[config.mk]
export PLATFORM = asap7
export DESIGN_NAME = alu_pipe
export DESIGN_NICKNAME = d
export VERILOG_FILES = /design/src/rtl/alu_pipe.sv
export SDC_FILE = /design/constraint.sdc
export NUM_CORES = 1
export LEC_CHECK = 0
export BUFFER_PORTS_ARGS = -buffer_cell BUFx2_ASAP7_75t_R
export CORE_UTILIZATION = 32
export CORNER = TC
export DETAILED_ROUTE_END_ITERATION = 7
export MAX_ROUTING_LAYER = M5
export PLACE_DENSITY = 0.47
export SLEW_MARGIN = 5
export SYNTH_ARGS = -nofsm -noshare
export SYNTH_HDL_FRONTEND = slang
export SYNTH_SLANG_ARGS = --single-unit
[constraint.sdc]
# times in ps, capacitances in fF
create_clock -name clock -period 800 [get_ports clock]
set_clock_uncertainty 20 [all_clocks]
set_input_delay 80 -clock clock [delete_from_list [all_inputs] [get_ports clock]]
set_output_delay 80 -clock clock [all_outputs]
set_load 10 [all_outputs]
[src/rtl/alu_pipe.sv]
// ----------------------------------------------------------------------------
// alu_pipe -- two-stage pipelined integer ALU with valid/ready handshake.
//
// Operations (ctrl_ALUopcode):
//   00000 ADD, 00001 SUB, 00010 AND, 00011 OR, 00100 SLL, 00101 SRA.
//   Any other code yields data_result = 0 and overflow = 0. The flags are
//   still computed and the tag is still returned.
//
// Pipeline:
//   Stage 1 registers the following:
//     - the upper operand halves, the opcode and the tag;
//     - the low-half sum and its carry;
//     - the low-half A-B used by the flags, and its carry;
//     - the logic/shift result.
//   Stage 2 finishes both upper halves from the registered mid carries. It
//   registers the result and the flags straight onto the outputs.
//   Latency is 2 cycles from accept to out_valid. Throughput is 1 op/cycle.
//
// Ports:
//   clock, ctrl_reset_n                 clock, asynchronous active-low reset
//   in_valid / in_ready                 operation handshake (in_ready is
//                                       combinational from out_ready)
//   data_operandA, data_operandB        signed operands
//   ctrl_ALUopcode, ctrl_shiftamt       operation select, shift distance
//   in_tag / out_tag                    sideband carried with each op
//   out_valid / out_ready               result handshake
//   data_result                         result
//   isNotEqual, isLessThan              A != B, signed A < B (any opcode)
//   overflow                            signed overflow for ADD/SUB only
//
// WIDTH must be an even multiple of BLOCK.
// ----------------------------------------------------------------------------

// Carry-select adder. Each BLOCK-bit slice is added twice, once with a carry
// in of 0 and once with a carry in of 1. The incoming block carry then picks
// one of the two copies.
module alu_pipe_csel_add #(
    parameter int W     = 16,
    parameter int BLOCK = 4
) (
    input  logic [W-1:0] a,
    input  logic [W-1:0] b,
    input  logic         cin,
    output logic [W-1:0] sum,
    output logic         cout
);
    localparam int NB = W / BLOCK;

    logic [NB:0] carry;

    assign carry[0] = cin;

    genvar gi;
    generate
        for (gi = 0; gi < NB; gi = gi + 1) begin : g_blk
            logic [BLOCK:0] sum0;
            logic [BLOCK:0] sum1;

            assign sum0 = {1'b0, a[gi*BLOCK +: BLOCK]} + {1'b0, b[gi*BLOCK +: BLOCK]};
            assign sum1 = {1'b0, a[gi*BLOCK +: BLOCK]} + {1'b0, b[gi*BLOCK +: BLOCK]}
                        + {{BLOCK{1'b0}}, 1'b1};

            assign sum[gi*BLOCK +: BLOCK] = carry[gi] ? sum1[BLOCK-1:0] : sum0[BLOCK-1:0];
            assign carry[gi+1]            = carry[gi] ? sum1[BLOCK]     : sum0[BLOCK];
        end
    endgenerate

    assign cout = carry[NB];
endmodule

module alu_pipe #(
    parameter int WIDTH = 32,
    parameter int BLOCK = 4,
    parameter int TAG_W = 5
) (
    input  logic                     clock,
    input  logic                     ctrl_reset_n,
    input  logic                     in_valid,
    output logic                     in_ready,
    input  logic [WIDTH-1:0]         data_operandA,
    input  logic [WIDTH-1:0]         data_operandB,
    input  logic [4:0]               ctrl_ALUopcode,
    input  logic [$clog2(WIDTH)-1:0] ctrl_shiftamt,
    input  logic [TAG_W-1:0]         in_tag,
    output logic                     out_valid,
    input  logic                     out_ready,
    output logic [WIDTH-1:0]         data_result,
    output logic                     isNotEqual,
    output logic                     isLessThan,
    output logic                     overflow,
    output logic [TAG_W-1:0]         out_tag
);
    localparam int HALF = WIDTH / 2;

    localparam logic [4:0] OP_ADD = 5'b00000;
    localparam logic [4:0] OP_SUB = 5'b00001;
    localparam logic [4:0] OP_AND = 5'b00010;
    localparam logic [4:0] OP_OR  = 5'b00011;
    localparam logic [4:0] OP_SLL = 5'b00100;
    localparam logic [4:0] OP_SRA = 5'b00101;

    // ---------------- handshake ----------------
    logic s1_valid_reg;
    logic out_valid_reg;
    logic s2_ready;

    // A stage loads when it is empty or when its content moves on this cycle.
    assign s2_ready = ~out_valid_reg | out_ready;
    assign in_ready = ~s1_valid_reg | s2_ready;

    // ---------------- stage 1 combinational ----------------
    logic             s1_sub;
    logic [WIDTH-1:0] b_eff;
    logic [HALF-1:0]  lo_sum;
    logic             lo_carry;
    logic [HALF-1:0]  lo_diff;
    logic             lo_diff_carry;
    logic [WIDTH-1:0] logic_next;

    assign s1_sub = (ctrl_ALUopcode == OP_SUB);
    assign b_eff  = data_operandB ^ {WIDTH{s1_sub}};

    // Low half of the opcode's sum: SUB takes inverted B with a carry in of 1.
    alu_pipe_csel_add #(.W(HALF), .BLOCK(BLOCK)) u_lo_sum (
        .a    (data_operandA[HALF-1:0]),
        .b    (b_eff[HALF-1:0]),
        .cin  (s1_sub),
        .sum  (lo_sum),
        .cout (lo_carry)
    );

    // Low half of A-B for the flags. The flags use A-B for every opcode.
    alu_pipe_csel_add #(.W(HALF), .BLOCK(BLOCK)) u_lo_diff (
        .a    (data_operandA[HALF-1:0]),
        .b    (~data_operandB[HALF-1:0]),
        .cin  (1'b1),
        .sum  (lo_diff),
        .cout (lo_diff_carry)
    );

    always_comb begin
        logic_next = '0;
        case (ctrl_ALUopcode)
            OP_AND:  logic_next = data_operandA & data_operandB;
            OP_OR:   logic_next = data_operandA | data_operandB;
            OP_SLL:  logic_next = data_operandA << ctrl_shiftamt;
            OP_SRA:  logic_next = $signed(data_operandA) >>> ctrl_shiftamt;
            default: logic_next = '0;
        endcase
    end

    // ---------------- stage 1 registers ----------------
    logic [HALF-1:0]  a_hi_reg;
    logic [HALF-1:0]  b_hi_reg;          // upper half of B, inverted for SUB
    logic [4:0]       op_reg;
    logic [TAG_W-1:0] tag_reg;
    logic [HALF-1:0]  lo_sum_reg;
    logic             mid_carry_reg;
    logic [HALF-1:0]  lo_diff_reg;
    logic             diff_mid_carry_reg;
    logic [WIDTH-1:0] logic_reg;

    always_ff @(posedge clock or negedge ctrl_reset_n) begin
        if (!ctrl_reset_n) begin
            s1_valid_reg       <= 1'b0;
            a_hi_reg           <= '0;
            b_hi_reg           <= '0;
            op_reg             <= '0;
            tag_reg            <= '0;
            lo_sum_reg         <= '0;
            mid_carry_reg      <= 1'b0;
            lo_diff_reg        <= '0;
            diff_mid_carry_reg <= 1'b0;
            logic_reg          <= '0;
        end else if (in_ready) begin
            s1_valid_reg <= in_valid;
            if (in_valid) begin
                a_hi_reg           <= data_operandA[WIDTH-1:HALF];
                b_hi_reg           <= b_eff[WIDTH-1:HALF];
                op_reg             <= ctrl_ALUopcode;
                tag_reg            <= in_tag;
                lo_sum_reg         <= lo_sum;
                mid_carry_reg      <= lo_carry;
                lo_diff_reg        <= lo_diff;
                diff_mid_carry_reg <= lo_diff_carry;
                logic_reg          <= logic_next;
            end
        end
    end

    // ---------------- stage 2 combinational ----------------
    logic             s2_sub;
    logic             s2_addsub;
    logic [HALF-1:0]  nb_hi;
    logic [HALF-1:0]  hi_sum;
    logic             hi_carry;
    logic [HALF-1:0]  hi_diff;
    logic             hi_diff_carry;
    logic [WIDTH-1:0] result_next;
    logic             ovf_next;
    logic             neq_next;
    logic             lt_next;

    assign s2_sub    = (op_reg == OP_SUB);
    assign s2_addsub = (op_reg == OP_ADD) | s2_sub;

    // Recover ~B from the stored B'. For SUB, B' already is ~B.
    assign nb_hi = s2_sub ? b_hi_reg : ~b_hi_reg;

    alu_pipe_csel_add #(.W(HALF), .BLOCK(BLOCK)) u_hi_sum (
        .a    (a_hi_reg),
        .b    (b_hi_reg),
        .cin  (mid_carry_reg),
        .sum  (hi_sum),
        .cout (hi_carry)
    );

    alu_pipe_csel_add #(.W(HALF), .BLOCK(BLOCK)) u_hi_diff (
        .a    (a_hi_reg),
        .b    (nb_hi),
        .cin  (diff_mid_carry_reg),
        .sum  (hi_diff),
        .cout (hi_diff_carry)
    );

    // a^b'^s at the MSB is the carry into the MSB. XOR with the carry out
    // gives signed overflow. This matches
    // (A[MSB]==B'[MSB]) & (S[MSB]!=A[MSB]).
    assign ovf_next = s2_addsub
                    & (a_hi_reg[HALF-1] ^ b_hi_reg[HALF-1] ^ hi_sum[HALF-1] ^ hi_carry);

    assign neq_next = |{hi_diff, lo_diff_reg};

    // Signed less-than: take the unsigned borrow (~carry out of A + ~B + 1)
    // and flip it when the operand signs differ. This is equal to
    // diff[MSB] ^ ovf(A-B).
    assign lt_next = a_hi_reg[HALF-1] ^ ~nb_hi[HALF-1] ^ ~hi_diff_carry;

    always_comb begin
        result_next = '0;
        case (op_reg)
            OP_ADD, OP_SUB:                 result_next = {hi_sum, lo_sum_reg};
            OP_AND, OP_OR, OP_SLL, OP_SRA:  result_next = logic_reg;
            default:                        result_next = '0;
        endcase
    end

    // ---------------- stage 2 / output registers ----------------
    logic [WIDTH-1:0] result_reg;
    logic             neq_reg;
    logic             lt_reg;
    logic             ovf_reg;
    logic [TAG_W-1:0] out_tag_reg;

    always_ff @(posedge clock or negedge ctrl_reset_n) begin
        if (!ctrl_reset_n) begin
            out_valid_reg <= 1'b0;
            result_reg    <= '0;
            neq_reg       <= 1'b0;
            lt_reg        <= 1'b0;
            ovf_reg       <= 1'b0;
            out_tag_reg   <= '0;
        end else if (s2_ready) begin
            out_valid_reg <= s1_valid_reg;
            // Bubbles leave the data registers alone, so the last result stays put.
            if (s1_valid_reg) begin
                result_reg  <= result_next;
                neq_reg     <= neq_next;
                lt_reg      <= lt_next;
                ovf_reg     <= ovf_next;
                out_tag_reg <= tag_reg;
            end
        end
    end

    assign out_valid   = out_valid_reg;
    assign data_result = result_reg;
    assign isNotEqual  = neq_reg;
    assign isLessThan  = lt_reg;
    assign overflow    = ovf_reg;
    assign out_tag     = out_tag_reg;
endmodule
[asap7_excerpts/config.mk]
# From asap7/config.mk (excerpt)
# The design's config.mk overrides what is set with ?=.
export DONT_USE_CELLS          = *x1p*_ASAP7* *xp*_ASAP7*
export DONT_USE_CELLS          += SDF* ICG*
export MIN_ROUTING_LAYER       ?= M2
export MIN_CLK_ROUTING_LAYER   ?= M4
export MAX_ROUTING_LAYER       ?= M7
[asap7_excerpts/tech.lef]
# From asap7/lef/asap7_tech_1x_201209.lef (excerpt)
LAYER M2
  TYPE ROUTING ;
  DIRECTION HORIZONTAL ;
  WIDTH 0.018 ;
  PITCH 0.045 0.036 ;
END M2
LAYER M3
  TYPE ROUTING ;
  DIRECTION VERTICAL ;
  PITCH 0.036 ;
  WIDTH 0.018 ;
END M3
LAYER M4
  TYPE ROUTING ;
  DIRECTION HORIZONTAL ;
  PITCH 0.048 ;
  WIDTH 0.024 ;
END M4
LAYER M5
  TYPE ROUTING ;
  DIRECTION VERTICAL ;
  PITCH 0.048 ;
  WIDTH 0.024 ;
END M5
LAYER M6
  TYPE ROUTING ;
  DIRECTION HORIZONTAL ;
  PITCH 0.064 ;
  WIDTH 0.032 ;
END M6
LAYER M7
  TYPE ROUTING ;
  DIRECTION VERTICAL ;
  PITCH 0.064 ;
  WIDTH 0.032 ;
  TYPE ROUTING ;
  DIRECTION VERTICAL ;
END M7
# From asap7/lef/asap7sc7p5t_28_R_1x_220121a.lef (excerpt)
SITE asap7sc7p5t
  CLASS CORE ;
  SIZE 0.054 BY 0.270 ;
END asap7sc7p5t
[asap7_excerpts/setRC.tcl]
# From asap7/setRC.tcl (excerpt)
# Resistance in kohm and capacitance in fF, per um of wire. Final timing uses extracted values instead.
set_layer_rc -layer M2 -resistance 4.62311E-02 -capacitance 1.84542E-01
set_layer_rc -layer M3 -resistance 3.63251E-02 -capacitance 1.53955E-01
set_layer_rc -layer M4 -resistance 2.03083E-02 -capacitance 1.89434E-01
set_layer_rc -layer M5 -resistance 1.93005E-02 -capacitance 1.71593E-01
set_layer_rc -layer M6 -resistance 1.18619E-02 -capacitance 1.76146E-01
set_layer_rc -layer M7 -resistance 1.25311E-02 -capacitance 1.47030E-01
set_wire_rc -signal -resistance 3.23151E-02 -capacitance 1.73323E-01
set_wire_rc -clock -resistance 5.13971E-02 -capacitance 1.44549E-01
[asap7_excerpts/cells.lib]
/* An excerpt, not the whole library; the values are those that the flow read. It holds, for a
   selection of cell families, the type with the most total area after synthesis of run 1. It also
   covers part of the worst setup path after layout of run 1. Delay tables are given for some arcs
   of that path, cut to the rows and columns near its slews and loads. Where several tables fit an
   arc's edges, the slowest sets its delay; tables that set no delay on this path are left out.
   Units and nominal conditions, the same in each file, are given once. Everything else is left out.
   */
/* asap7/lib/NLDM/asap7sc7p5t_AO_RVT_TT_nldm_211120.lib.gz */
library (asap7sc7p5t_AO_RVT_TT_nldm_211120) {
  delay_model : table_lookup;
  capacitive_load_unit (1,ff);
  leakage_power_unit : "1pW";
  time_unit : "1ps";
  voltage_unit : "1V";
  nom_temperature : 25;
  nom_voltage : 0.7;
  operating_conditions (PVT_0P7V_25C) {
    process : 1;
    temperature : 25;
    voltage : 0.7;
  }
  lu_table_template (delay_template_7x7_x1) {
    variable_1 : input_net_transition;
    variable_2 : total_output_net_capacitance;
  }
  cell (AO211x2_ASAP7_75t_R) {
    area : 0.23328;
    pin (Y) {
      direction : output;
      function : "(A1 * A2) + (B) + (C)";
      timing () {
        related_pin : "C";
        timing_sense : positive_unate;
        timing_type : combinational;
        when : "(A1 * !A2 * !B)";
        cell_fall (delay_template_7x7_x1) {
          index_1 ("10, 20, 40");
          index_2 ("1.44, 2.88");
          values ( \
            "23.9031, 27.3672", \
            "26.8414, 30.2974", \
            "32.0079, 35.5241" \
          );
        }
      }
    }
    pin (A1) {
      direction : input;
      capacitance : 0.904652;
      rise_capacitance : 0.889725;
      fall_capacitance : 0.904652;
    }
    pin (A2) {
      direction : input;
      capacitance : 0.85239;
      rise_capacitance : 0.844793;
      fall_capacitance : 0.85239;
    }
    pin (B) {
      direction : input;
      capacitance : 0.820134;
      rise_capacitance : 0.806436;
      fall_capacitance : 0.820134;
    }
    pin (C) {
      direction : input;
      capacitance : 0.859869;
      rise_capacitance : 0.859869;
      fall_capacitance : 0.858046;
    }
  }
  cell (AO21x1_ASAP7_75t_R) {
    area : 0.08748;
    leakage_power () {
      value : 121.333;
    }
    pin (Y) {
      direction : output;
      function : "(A1 * A2) + (B)";
    }
    pin (A1) {
      direction : input;
      capacitance : 0.556025;
      rise_capacitance : 0.556025;
      fall_capacitance : 0.547479;
    }
    pin (A2) {
      direction : input;
      capacitance : 0.57002;
      rise_capacitance : 0.57002;
      fall_capacitance : 0.56961;
    }
    pin (B) {
      direction : input;
      capacitance : 0.570737;
      rise_capacitance : 0.56451;
      fall_capacitance : 0.570737;
    }
  }
}
/* asap7/lib/NLDM/asap7sc7p5t_INVBUF_RVT_TT_nldm_220122.lib.gz */
library (asap7sc7p5t_INVBUF_RVT_TT_nldm_211120) {
  lu_table_template (delay_template_7x7_x1) {
    variable_1 : input_net_transition;
    variable_2 : total_output_net_capacitance;
  }
  cell (BUFx3_ASAP7_75t_R) {
    area : 0.08748;
    pin (Y) {
      direction : output;
      function : "A";
      timing () {
        related_pin : "A";
        timing_sense : positive_unate;
        timing_type : combinational;
        cell_rise (delay_template_7x7_x1) {
          index_1 ("5, 10, 20");
          index_2 ("5.76, 11.52, 23.04");
          values ( \
            "21.9643, 29.8402, 45.2127", \
            "23.7218, 31.6066, 46.9681", \
            "26.961, 34.7612, 50.1283" \
          );
        }
      }
    }
    pin (A) {
      direction : input;
      capacitance : 0.62959;
      rise_capacitance : 0.62959;
      fall_capacitance : 0.629566;
    }
  }
  cell (INVx1_ASAP7_75t_R) {
    area : 0.04374;
    pin (Y) {
      direction : output;
      function : "!A";
      timing () {
        related_pin : "A";
        timing_sense : negative_unate;
        timing_type : combinational;
        cell_fall (delay_template_7x7_x1) {
          index_1 ("40, 80");
          index_2 ("0.72, 1.44");
          values ( \
            "13.269, 17.8226", \
            "17.3575, 23.7179" \
          );
        }
      }
    }
    pin (A) {
      direction : input;
      capacitance : 0.619928;
      rise_capacitance : 0.619928;
      fall_capacitance : 0.619647;
    }
  }
}
/* asap7/lib/NLDM/asap7sc7p5t_OA_RVT_TT_nldm_211120.lib.gz */
library (asap7sc7p5t_OA_RVT_TT_nldm_211120) {
  lu_table_template (delay_template_7x7_x1) {
    variable_1 : input_net_transition;
    variable_2 : total_output_net_capacitance;
  }
  cell (OA211x2_ASAP7_75t_R) {
    area : 0.11664;
    leakage_power () {
      value : 158.446;
    }
    pin (Y) {
      direction : output;
      function : "(A1 * B * C) + (A2 * B * C)";
    }
    pin (A1) {
      direction : input;
      capacitance : 0.488092;
      rise_capacitance : 0.483123;
      fall_capacitance : 0.488092;
    }
    pin (A2) {
      direction : input;
      capacitance : 0.516908;
      rise_capacitance : 0.516651;
      fall_capacitance : 0.516908;
    }
    pin (B) {
      direction : input;
      capacitance : 0.393812;
      rise_capacitance : 0.393812;
      fall_capacitance : 0.387549;
    }
    pin (C) {
      direction : input;
      capacitance : 0.404454;
      rise_capacitance : 0.404454;
      fall_capacitance : 0.395856;
    }
  }
  cell (OA31x2_ASAP7_75t_R) {
    area : 0.2187;
    pin (Y) {
      direction : output;
      function : "(A1 * B1) + (A2 * B1) + (A3 * B1)";
      timing () {
        related_pin : "A1";
        timing_sense : positive_unate;
        timing_type : combinational;
        cell_rise (delay_template_7x7_x1) {
          index_1 ("10, 20, 40");
          index_2 ("1.44, 2.88");
          values ( \
            "29.1432, 33.15", \
            "32.2112, 36.2225", \
            "38.744, 42.7384" \
          );
        }
      }
    }
    pin (A1) {
      direction : input;
      capacitance : 0.881756;
      rise_capacitance : 0.865563;
      fall_capacitance : 0.881756;
    }
    pin (A2) {
      direction : input;
      capacitance : 0.886317;
      rise_capacitance : 0.871746;
      fall_capacitance : 0.886317;
    }
    pin (A3) {
      direction : input;
      capacitance : 1.06364;
      rise_capacitance : 1.06364;
      fall_capacitance : 1.06217;
    }
    pin (B1) {
      direction : input;
      capacitance : 0.5018;
      rise_capacitance : 0.5018;
      fall_capacitance : 0.494049;
    }
  }
}
/* asap7/lib/NLDM/asap7sc7p5t_SEQ_RVT_TT_nldm_220123.lib */
library (asap7sc7p5t_SEQ_RVT_TT_nldm_220123) {
  cell (DFFASRHQNx1_ASAP7_75t_R) {
    area : 0.37908;
    leakage_power () {
      value : 288.555;
    }
    pin (QN) {
      direction : output;
      function : "IQN";
    }
    pin (CLK) {
      direction : input;
      capacitance : 0.462899;
      rise_capacitance : 0.462899;
      fall_capacitance : 0.461096;
    }
    pin (D) {
      direction : input;
      capacitance : 0.561679;
      rise_capacitance : 0.561679;
      fall_capacitance : 0.558755;
    }
    pin (RESETN) {
      direction : input;
      capacitance : 0.73979;
      rise_capacitance : 0.73979;
      fall_capacitance : 0.737324;
    }
    pin (SETN) {
      direction : input;
      capacitance : 1.07945;
      rise_capacitance : 1.07724;
      fall_capacitance : 1.07945;
    }
    ff (IQN,IQNN) {
      clear : "!SETN";
      clocked_on : "CLK";
      next_state : "!D";
      preset : "!RESETN";
    }
  }
}
/* asap7/lib/NLDM/asap7sc7p5t_SIMPLE_RVT_TT_nldm_211120.lib.gz */
library (asap7sc7p5t_SIMPLE_RVT_TT_nldm_211120) {
  lu_table_template (delay_template_7x7_x1) {
    variable_1 : input_net_transition;
    variable_2 : total_output_net_capacitance;
  }
  cell (AND2x2_ASAP7_75t_R) {
    area : 0.08748;
    pin (Y) {
      direction : output;
      function : "(A * B)";
      timing () {
        related_pin : "B";
        timing_sense : positive_unate;
        timing_type : combinational;
        cell_rise (delay_template_7x7_x1) {
          index_1 ("40, 80");
          index_2 ("23.04, 46.08");
          values ( \
            "73.883, 119.549", \
            "80.9535, 126.654" \
          );
        }
      }
    }
    pin (A) {
      direction : input;
      capacitance : 0.483326;
      rise_capacitance : 0.483326;
      fall_capacitance : 0.470103;
    }
    pin (B) {
      direction : input;
      capacitance : 0.526322;
      rise_capacitance : 0.526025;
      fall_capacitance : 0.526322;
    }
  }
  cell (OR2x2_ASAP7_75t_R) {
    area : 0.08748;
    pin (Y) {
      direction : output;
      function : "(A) + (B)";
      timing () {
        related_pin : "B";
        timing_sense : positive_unate;
        timing_type : combinational;
        cell_fall (delay_template_7x7_x1) {
          index_1 ("5, 10, 20, 40");
          index_2 ("1.44, 2.88");
          values ( \
            "22.7402, 26.1801", \
            "24.0987, 27.5225", \
            "27.3217, 30.7461", \
            "33.2661, 36.7419" \
          );
        }
      }
    }
    pin (A) {
      direction : input;
      capacitance : 0.506717;
      rise_capacitance : 0.495458;
      fall_capacitance : 0.506717;
    }
    pin (B) {
      direction : input;
      capacitance : 0.520764;
      rise_capacitance : 0.520764;
      fall_capacitance : 0.519559;
    }
  }
  cell (XNOR2x2_ASAP7_75t_R) {
    area : 0.16038;
    leakage_power () {
      value : 236.537;
    }
    pin (Y) {
      direction : output;
      function : "(A * B) + (!A * !B)";
      timing () {
        related_pin : "B";
        timing_sense : negative_unate;
        timing_type : combinational;
        when : "!A";
        cell_fall (delay_template_7x7_x1) {
          index_1 ("40, 80, 160, 320");
          index_2 ("1.44, 2.88");
          values ( \
            "42.1618, 45.8018", \
            "47.7911, 51.4048", \
            "55.7011, 59.3283", \
            "66.5066, 70.1011" \
          );
        }
      }
    }
    pin (A) {
      direction : input;
      capacitance : 0.972655;
      rise_capacitance : 0.968393;
      fall_capacitance : 0.972655;
    }
    pin (B) {
      direction : input;
      capacitance : 0.940348;
      rise_capacitance : 0.940348;
      fall_capacitance : 0.83577;
    }
  }
}
# After elaboration in Yosys (flattened, before gate mapping)
# Index checks and enable logic that the tools add are counted.
# word_totals
reg_bits,150
in_bits,83
elab_cells,117
# op_classes
addsub,32
eq_ne,10
n_shift,2
n_mux,33
bitwise_logic,18
reduce_logical,6
# ops
cell,n
$pmux 32 s4,1
$add 4x4->5,16
$add 5x1->5 const B,16
$pmux 32 s2,1
$mux 4,15
$and 32x32->32,1
$not 16->16,2
$or 32x32->32,1
$reduce_or 32->1,1
$shl 32x5->32,1
$sshr 32x5->32,1
$xor 32x32->32,1
$eq 5x2->1 const B,4
$eq 5x3->1 const B,4
$mux 16,1
$mux 1,15
$eq 5x1->1 const B,2
$logic_not 5->1,1
$xor 1x1->1,5
$not 1->1,4
$reduce_and 2->1,2
$reduce_or 4->1,1
$or 1x1->1,3
$reduce_or 2->1,1
$and 1x1->1,1

# Logic depth before layout (Yosys ltp)
# Gate-level depths: netlist of run 1.
# logic_depth
word_depth,10
mapped_depth,19

# Hierarchy
# From an unflattened synthesis of run 1, not the netlist that was laid out.
# hier_totals
cells_unflattened,1744
hier_area_um2,222.301
# modules_own_cells
module,n_inst,cells_each,area_each_um2,seq_area_each_um2
alu_pipe,1,1344,176.112,56.862
alu_pipe_csel_add,4,100,11.547,0.000

# Worst setup path after synthesis of run 1
# No wires, ideal clock.
# synth_timing
path_kind,input port to flip-flop
startpoint,in ctrl_ALUopcode[2]
endpoint,reg lo_sum_reg[9]
arrival_ps,655.3
path_slack_ps,116.2
stages,19
path_buffers,2
cell_sequence,OR3x2 > OR3x2 > BUFx2 > BUFx2 > XNOR2x2 > AND2x2 > FAx1 > INVx1 > FAx1 > FAx1 > INVx1 > OR4x1 > OAI21x1 > OA211x2 > AO31x2 > FAx1 > XOR2x2 > XNOR2x2 > AO21x1
# synth_via
elab_chain_len,7
word_cells_on_any_way,11
classes_between,6 x add/sub; 1 x eq/ne; 3 x mux; 1 x bitwise
# synth_lines
item,line,rtl
start: declaration,82,"input logic [4:0] ctrl_ALUopcode,"
$eq 5x1->1 (*),120,assign s1_sub = (ctrl_ALUopcode == OP_SUB);
$xor 32x32->32,121,assign b_eff = data_operandB ^ {WIDTH{s1_sub}};
$add 4x4->5,"59, 60",
$add 5x1->5,61,"+ {{BLOCK{1'b0}}, 1'b1};"
$mux 1 (2 in a row),64,assign carry[gi+1] = carry[gi] ? sum1[BLOCK] : sum0[BLOCK];
$mux 4 (*),63,assign sum[gi*BLOCK +: BLOCK] = carry[gi] ? sum1[BLOCK-1:0] : sum0[BLOCK-1:0];
end signal: assignment,182,lo_sum_reg <= lo_sum;
end: declaration,157,logic [HALF-1:0] lo_sum_reg;
# Mark *: on every way between the ends. The rest lies on a longest branch, timed or not.
# A chain may end at the register's enable or synchronous reset.

# Final worst setup path of run 1
# layout_timing
startpoint,reg op_reg[1]
endpoint,"reg neq_reg, in the netlist isNotEqual"
# layout_via
elab_chain_len,9
word_cells_on_any_way,18
classes_between,8 x add/sub; 1 x eq/ne; 8 x mux; 1 x reduce/logical
# layout_lines
item,line,rtl
start: declaration,155,logic [4:0] op_reg;
start signal: assignment,180,op_reg <= ctrl_ALUopcode;
$eq 5x1->1 (*),204,assign s2_sub = (op_reg == OP_SUB);
$mux 16 (*),208,assign nb_hi = s2_sub ? b_hi_reg : ~b_hi_reg;
$add 4x4->5,"59, 60",
$add 5x1->5,61,
$mux 1 (3 in a row),64,
$mux 4,63,
$reduce_or 32->1 (*),232,"assign neq_next = |{hi_diff, lo_diff_reg};"
end signal: assignment,268,neq_reg <= neq_next;
end: declaration,250,logic neq_reg;
# Marked as above.

# Cells and area after synthesis of run 1, for the excerpt's cell types
# synth_cells_by_type
cell_type,n,area_um2
DFFASRHQNx1,149,56.483
AO21x1,203,17.758
OA211x2,140,16.330
XNOR2x2,90,14.434
INVx1,176,7.698
OR2x2,50,4.374
AND2x2,49,4.287
AO211x2,7,1.633
OA31x2,6,1.312
other types (33),826,89.652
total,1696,213.962

# Worst setup path after layout of run 1, arc by arc
# Loads are pin plus wire capacitance. Wire resistance can move a delay away from a plain table lookup.
# layout_path_start
path_kind,flip-flop to flip-flop
launch_clk_at_ps,79.1
# layout_path_arcs
cell_type,arc,edge_in_out,wire_delay_in_ps,in_slew_ps,fanout,load_fF,arc_delay_ps,out_arrival_ps
DFFASRHQNx1,CLK->QN,rise->rise,0.0,13.6,4,3.69,71.8,151.0
AND4x1,B->Y,rise->rise,0.2,47.2,1,0.71,36.7,187.9
BUFx3,A->Y,rise->rise,0.1,14.9,17,17.99,39.0,226.9
AND2x2,B->Y,rise->rise,3.9,62.6,22,23.07,74.2,305.1
XNOR2x2,B->Y,rise->fall,4.3,115.0,2,1.67,51.8,361.2
OR2x2,B->Y,fall->fall,0.1,14.3,2,2.81,28.6,389.9
MAJx2,B->Y,fall->fall,0.2,16.7,1,1.08,31.0,421.1
MAJx2,C->Y,fall->fall,0.1,13.3,1,1.52,29.8,451.1
FAx1,CI->SN,fall->rise,0.1,13.6,2,1.69,54.1,505.3
INVx1,A->Y,rise->fall,0.1,61.9,1,0.59,14.5,519.9
AO221x1,C->Y,fall->fall,0.1,16.4,1,0.92,33.1,553.0
AO211x2,C->Y,fall->fall,0.1,13.5,2,1.79,25.7,578.8
AOI21x1,B->Y,fall->rise,0.1,12.6,3,3.12,22.0,601.0
OA21x2,A2->Y,rise->rise,0.3,38.0,2,2.13,31.7,633.0
OA31x2,A2->Y,rise->rise,0.1,16.5,1,1.01,28.2,661.3
OA31x2,A1->Y,rise->rise,0.1,13.0,1,0.62,27.8,689.1
# layout_capture
arrival_ps,689.2
t_required_ps,839.4
path_slack_ps,150.3

==> metrics.txt, run 1 <==
H-tree depth 4; Worst setup EP type flop; status complete, no violations; Pleak 158 nW; RSZ-0062 raised after global routing false; clk buf depth 2; Max VDD drop 1.82 mV; Seq/Total Area, Yosys 0.264; ys async rst share 1.00; Placer Congestion 0.627; DRT iter0 DRCs 441; flop-to-flop setup slack 150 ps; Gate Count Post-Synth 1696; M3 Usage GRT 0.198; vias in the first global route 14800; Critical Path AT 689 ps; Final ANT Viol Nets 0; final cell count without fillers 2122; Yosys top cell by area DFFASRHQNx1; Tot Pwr 1.03 mW; reg2reg start op_reg[1]; top cells by area, synth DFFASRHQNx1 (26%), AO21x1 (8.3%), OA211x2 (7.6%); #FFs+latches synth 149; clk root buf BUFx8; PD cells 4380 nW/um2; CTS Buf Count 17; setup tns final 0 ps; sequential cell fraction of total power 0.274; placed inst area 228 um2; Int Power 613 uW; Yosys warning count 1; detailed placement HPWL 5090 um; initial cell density of the core 0.323; vias per cell 8.02; Die Y-Extent 27.9 um; Post-synth top cells AO21x1 (203), INVx1 (176), DFFASRHQNx1 (149); post-layout net count 1996; Switch Pwr 419 uW; largest family of logic cells by synthesized area compound AO/OA/AOI/OAI gates; Avg Cell Area, Syn 0.126 um2; Die Wd 27.9 um; period utilisation layout 0.812; ys flop type DFFASRHQNx1; Top Ports 125; endpoints failing setup 0; Setup crit end isNotEqual; # diodes 0; Clock Power Share 0.265; cells on worst reg2reg path 15; Total GRT Usage 0.132; Max Cap Violations 0; global-route wire length before repair 9420 um; Yosys top cell area share 0.264; CTS tree done; max-slew violation count 0; switching part of the total power 0.406; most frequent cell after synthesis AO21x1; routed vias 17000; filler instances 3398; Max Clk Rate 1.54 GHz; drt wl/cell 3.10 um; port bufs 124; Post-CTS Resized 0; combinational share of power 0.461; Most Crowded Layer GR M2; adder-cell area share of the yosys netlist 0.0434; worst-path fanout max 22; Remaining DRCs 0; Compound-Gate Fraction of Synth Area 0.355; gr ovfl total 0; Final min period 650 ps; hold crit path type input pin to flop; FF-to-FF End isNotEqual; Placed Cells 2084; Critical path origin op_reg[1]; die area 776 um2; total wire length 6580 um; # rows 95; Distinct cells, synth 42; GR Layer Usage M2 0.258; CP required 839 ps; Area growth, synth to finish 10.3%; Slew HR 0.221; Hold Vio Cnt, Final 0; share of cells above drive strength 1 0.370; clock sink count 149; Syn Std Cell Area 214 um2; pin count of the biggest net entering global routing 117; CP Launch Type flop; Design Area, Final 236 um2; Placeable Area 662 um2; crit path kind flop to flop; XOR/XNOR share of the synthesized area 0.0826; hold slack 9.63 ps; Worst-Skew Late Latency 82 ps; Worst Tran Pin Value 249 ps; M4 GRT Util 0.0170; simple-gate area share of the yosys netlist 0.170; Clock Pin Slew Worst Setup and Hold Paths 14 ps; DR pass1 iterations 5
-- placed cells by master (no fill, tap or decap), types with 3 or more instances in the layout --
master | netlist | final
AO221x1 | 35 | 35
AOI211x1 | 32 | 32
TIEHIx1 | 1 | 149
BUFx10 | 0 | 3
OR4x1 | 13 | 13
AND2x2 | 49 | 49
AND3x1 | 42 | 42
NOR2x1 | 70 | 70
DFFASRHQNx1 | 149 | 149
BUFx3 | 0 | 16
OA33x2 | 3 | 3
OR5x1 | 3 | 3
BUFx2 | 138 | 130
NAND2x1 | 102 | 102
INVx3 | 0 | 3
AND5x1 | 8 | 8
NOR3x1 | 7 | 7
AO31x2 | 5 | 5
OR3x1 | 44 | 44
OAI21x1 | 24 | 24
OA31x2 | 6 | 6
AND4x1 | 7 | 7
NAND3x1 | 3 | 3
FAx1 | 41 | 41
XNOR2x2 | 90 | 90
BUFx16f | 0 | 16
AO21x1 | 203 | 203
AO211x2 | 7 | 7
XOR2x2 | 18 | 18
OA211x2 | 140 | 140
AOI21x1 | 56 | 56
MAJx2 | 7 | 7
INVx1 | 176 | 175
OR2x2 | 50 | 50
OA21x2 | 136 | 136
AO32x1 | 7 | 7
AOI22x1 | 11 | 11
-- power by group through the flow --
stage	clock network, mW	logic (mW)	registers, mW
3_5_place_dp	0	0.476	0.287
2_1_floorplan	0	0.407	0.277
4_1_cts	0.277	0.478	0.284
6_report	0.273	0.476	0.283
3_3_place_gp	0	0.475	0.287
5_1_grt	0.285	0.498	0.286
-- kinds of logic after synthesis --
kind of cell | after synthesis
AOI/OAI and AO/OA | 671
xor gates and xnor gates | 110
adders and majority gates | 48
buffers and inverters | 316
DFF | 149
other | 1
and+or+nand+nor | 401
-- worst max-delay path, stage by stage (launching register included) --
cell and delay, ps:
DFFASRHQNx1 72, AND4x1 37, BUFx3 39, AND2x2 74, XNOR2x2 52, OR2x2 29, MAJx2 31, MAJx2 30
FAx1 54, INVx1 14, AO221x1 33, AO211x2 26, AOI21x1 22, OA21x2 32, OA31x2 28, OA31x2 28
-- worst min path at each step --
stage | depth (start not counted) | endpoint | start
after CTS | 2 | op_reg[3] | ctrl_ALUopcode[3]
final | 2 | op_reg[3] | ctrl_ALUopcode[3]
after global routing | 2 | op_reg[4] | ctrl_ALUopcode[4]
after detailed placement | 1 | lo_diff_reg[12] | lo_diff_reg[12]
after global placement | 1 | lo_diff_reg[12] | lo_diff_reg[12]
after floorplan | 1 | logic_reg[16] | logic_reg[16]
-- through the flow --
step,utilization,worst slack (ps)
3_3_place_gp,0.344,128
5_1_grt,0.356,129
2_1_floorplan,-,116
4_1_cts,0.356,146
6_report,0.356,150
3_5_place_dp,0.344,126
-- cell type report --
type / count / area (um2) / area share
clock buffer: 20 / 5.79 / 0.0245
clock inverter: 11 / 1.74 / 0.00735
inverter: 176 / 7.71 / 0.0327
multi-input combinational: 1230 / 139 / 0.591
sequential: 149 / 56.5 / 0.239
tap: 238 / 6.94 / 0.0294
tie: 149 / 6.52 / 0.0276
timing repair buffer: 149 / 11.4 / 0.0483
-- what timing repair did --
action                    CTS  global route
hold buffers                7             0
hold endpoints to repair    7             0
setup buffers               0             0
-- layer usage --
| layer | vias up | part of all wire | wire length (um) |
|---|---|---|---|
| M7 | - | 0 | 0 |
| M6 | 0 | 0 | 0 |
| M5 | 0 | 0.023 | 152 |
| M4 | 93 | 0.068 | 445 |
| M3 | 874 | 0.48 | 3130 |
| M2 | 9993 | 0.43 | 2850 |
| M1 | 6054 | - | - |
Power figures use the tool's default switching activity.
==> run 2: changes to the inputs <==
clock period = 665 ps   (was 800 ps; I/O delays follow)
==> metrics.txt, run 2 (synthesis results as in run 1) <==
status complete, no violations; CP max stage delay 50 ps (-24 ps); Max Cap Violations 0 (unchanged); # diodes 0 (unchanged); setup tns final 0 ps (unchanged); Area growth, synth to finish 11.4%; Setup crit end lo_sum_reg[13]; Remaining DRCs 0 (unchanged); post-layout net count 2022 (+1.3%); Final min period 597 ps; vias per cell 7.88 (-1.8%); M3 WL post-DR 3120 um (-0.29%); flop-to-flop setup slack 88 ps (-62 ps); Worst setup EP type flop; total wire length 6490 um (-1.4%); pin count of the biggest net entering global routing 101 (-14%); M4 wire len 439 um (-1.3%); cells on worst reg2reg path 14 (-1); clk root buf BUFx8; crit-path cells BUFx2 -> BUFx2 -> OR3x2 -> OR3x2 -> XNOR2x2 -> AND2x2 -> FAx1 -> INVx1 -> FAx1 -> FAx1 -> INVx1 -> OR4x1 -> OAI21x1 -> OA211x2 -> AO31x2 -> AO21x1 -> OR3x1 -> AND4x2; PD cells 5200 nW/um2 (+19%); hold crit path type input pin to flop; # rows 95 (unchanged); commonest non-fill, non-tap cells in the layout AO21x1 (203), INVx1 (175), DFFASRHQNx1 (149), TIEHIx1 (149), BUFx2 (145); port bufs 124 (unchanged); Placer Congestion 0.639 (+1.9%); crit path kind input pin to flop; WL M2 2800 um (-1.6%); fin util 0.360 (+0.00359); Max Clk Rate 1.68 GHz; period utilisation layout 0.898; CTS tree done; Final ANT Viol Nets 0 (unchanged); Stages on worst setup path 18 (+3); drt wl/cell 3.02 um (-2.6%); Slew HR 0.201 (-0.0202); Hold Vio Cnt, Final 0 (unchanged); Pleak 161 nW (+2.2%); DR pass1 iterations 4 (-1); DR top layer M5; Critical Path AT 631 ps (-58 ps); Worst-Skew Late Latency 82 ps (about the same); detailed placement HPWL 5120 um (+0.54%); reg2reg start op_reg[1]; vias in the first global route 14500 (-1.9%); global-route wire length before repair 9330 um (-0.98%); initial cell density of the core 0.323 (unchanged); clock sink count 149 (unchanged); Critical path origin ctrl_ALUopcode[3]; final cell count without fillers 2149 (+1.3%); DRT iter0 DRCs 444 (+0.68%); Placeable Area 662 um2 (unchanged); routed vias 16900 (-0.51%); RSZ-0062 raised after global routing false; Top Ports 125 (unchanged); CP delay by family, top simple AND/OR/NAND/NOR gates; Max VDD drop 2.50 mV (+37%); FF-to-FF End isNotEqual; CP Launch Type input pin; gr ovfl total 0 (unchanged); worst-path fanout max 8 (-64%); Placed Cells 2094 (+0.48%); Clock Pin Slew Worst Setup and Hold Paths 13 ps (about the same); CTS Buf Count 17 (unchanged); CP required 699 ps (-140 ps); commonest non-fill, non-tap cell in the layout AO21x1; Die Y-Extent 27.9 um (unchanged); clk buf depth 2 (unchanged); filler instances 3362 (-1.1%); max-slew violation count 0 (unchanged); Die Wd 27.9 um (unchanged); share of cells above drive strength 1 0.379 (+0.00890); Worst Tran Pin Value 256 ps (+6.45 ps); die area 776 um2 (unchanged); most used cell, CP FAx1; H-tree depth 4 (unchanged); endpoints failing setup 0 (unchanged); slowest CP cell AO21x1; Total GRT Usage 0.129 (-0.00268); Crit path buffers/inverters 4 (+2)
==> run 2: final cells by class <==
cell class | count | area (um2) | area share
multi-input cells | 1230 | 139 | 0.585
flip-flops and latches | 149 | 56.5 | 0.237
repair buffers | 175 | 14.0 | 0.0587
inverters | 176 | 7.71 | 0.0324
well taps | 238 | 6.94 | 0.0291
tie cells | 149 | 6.52 | 0.0273
clock buffers | 20 | 5.76 | 0.0242
clock inverters | 12 | 1.56 | 0.00655
==> run 2: metrics by stage <==
| stage | total power [mW] | cell area (um2) | setup slack [ps] | hold WS (ps) |
|---|---|---|---|---|
| finish | 1.24 | 238 | 68.1 | 5.98 |
| global route | 1.28 | 238 | 58.3 | 0.514 |
| CTS | 1.25 | 238 | 75.3 | 1.11 |
| detailed placement | 0.919 | 229 | 14.4 | 37.6 |
| global placement | 0.917 | 229 | 16.4 | 36.9 |
| floorplan | 0.823 | 220 | 1.68 | 25.3 |
==> run 2: per-layer routing <==
layer  global-route usage  vias up
M7                      -        -
M6                      -        0
M5                 0.0166        0
M4                 0.0185       96
M1                      -     6108
M2                  0.252     9890
M3                  0.196      833
==> run 2: worst min path at each step <==
stage | slack, ps | depth (start not counted) | endpoint | startpoint
floorplan | 25 | 0 | a_hi_reg[0] | ctrl_reset_n
global placement | 37 | 1 | lo_diff_reg[12] | lo_diff_reg[12]
detailed placement | 38 | 1 | lo_diff_reg[12] | lo_diff_reg[12]
CTS | 1 | 3 | logic_reg[19] | data_operandA[19]
global route | 0.5 | 3 | tag_reg[1] | in_tag[1]
finish | 6 | 3 | logic_reg[19] | data_operandA[19]
==> run 2: worst min-delay path: cells and delay by family <==
family | cells | cell delay (ps)
buffers and inverters | 1 | 22
AOI/OAI and AO/OA | 2 | 29
==> run 2: report_power, final <==
group	switching (mW)	internal [mW]
clock network	0.132	0.192
logic	0.322	0.253
registers	0.0463	0.294
==> run 2: timing repair <==
item | 4_1_cts | 5_1_grt
hold buffers | 21 | 1
hold endpoints to repair | 17 | 6
setup buffers | 0 | 0
gates resized for setup | 0 | 0
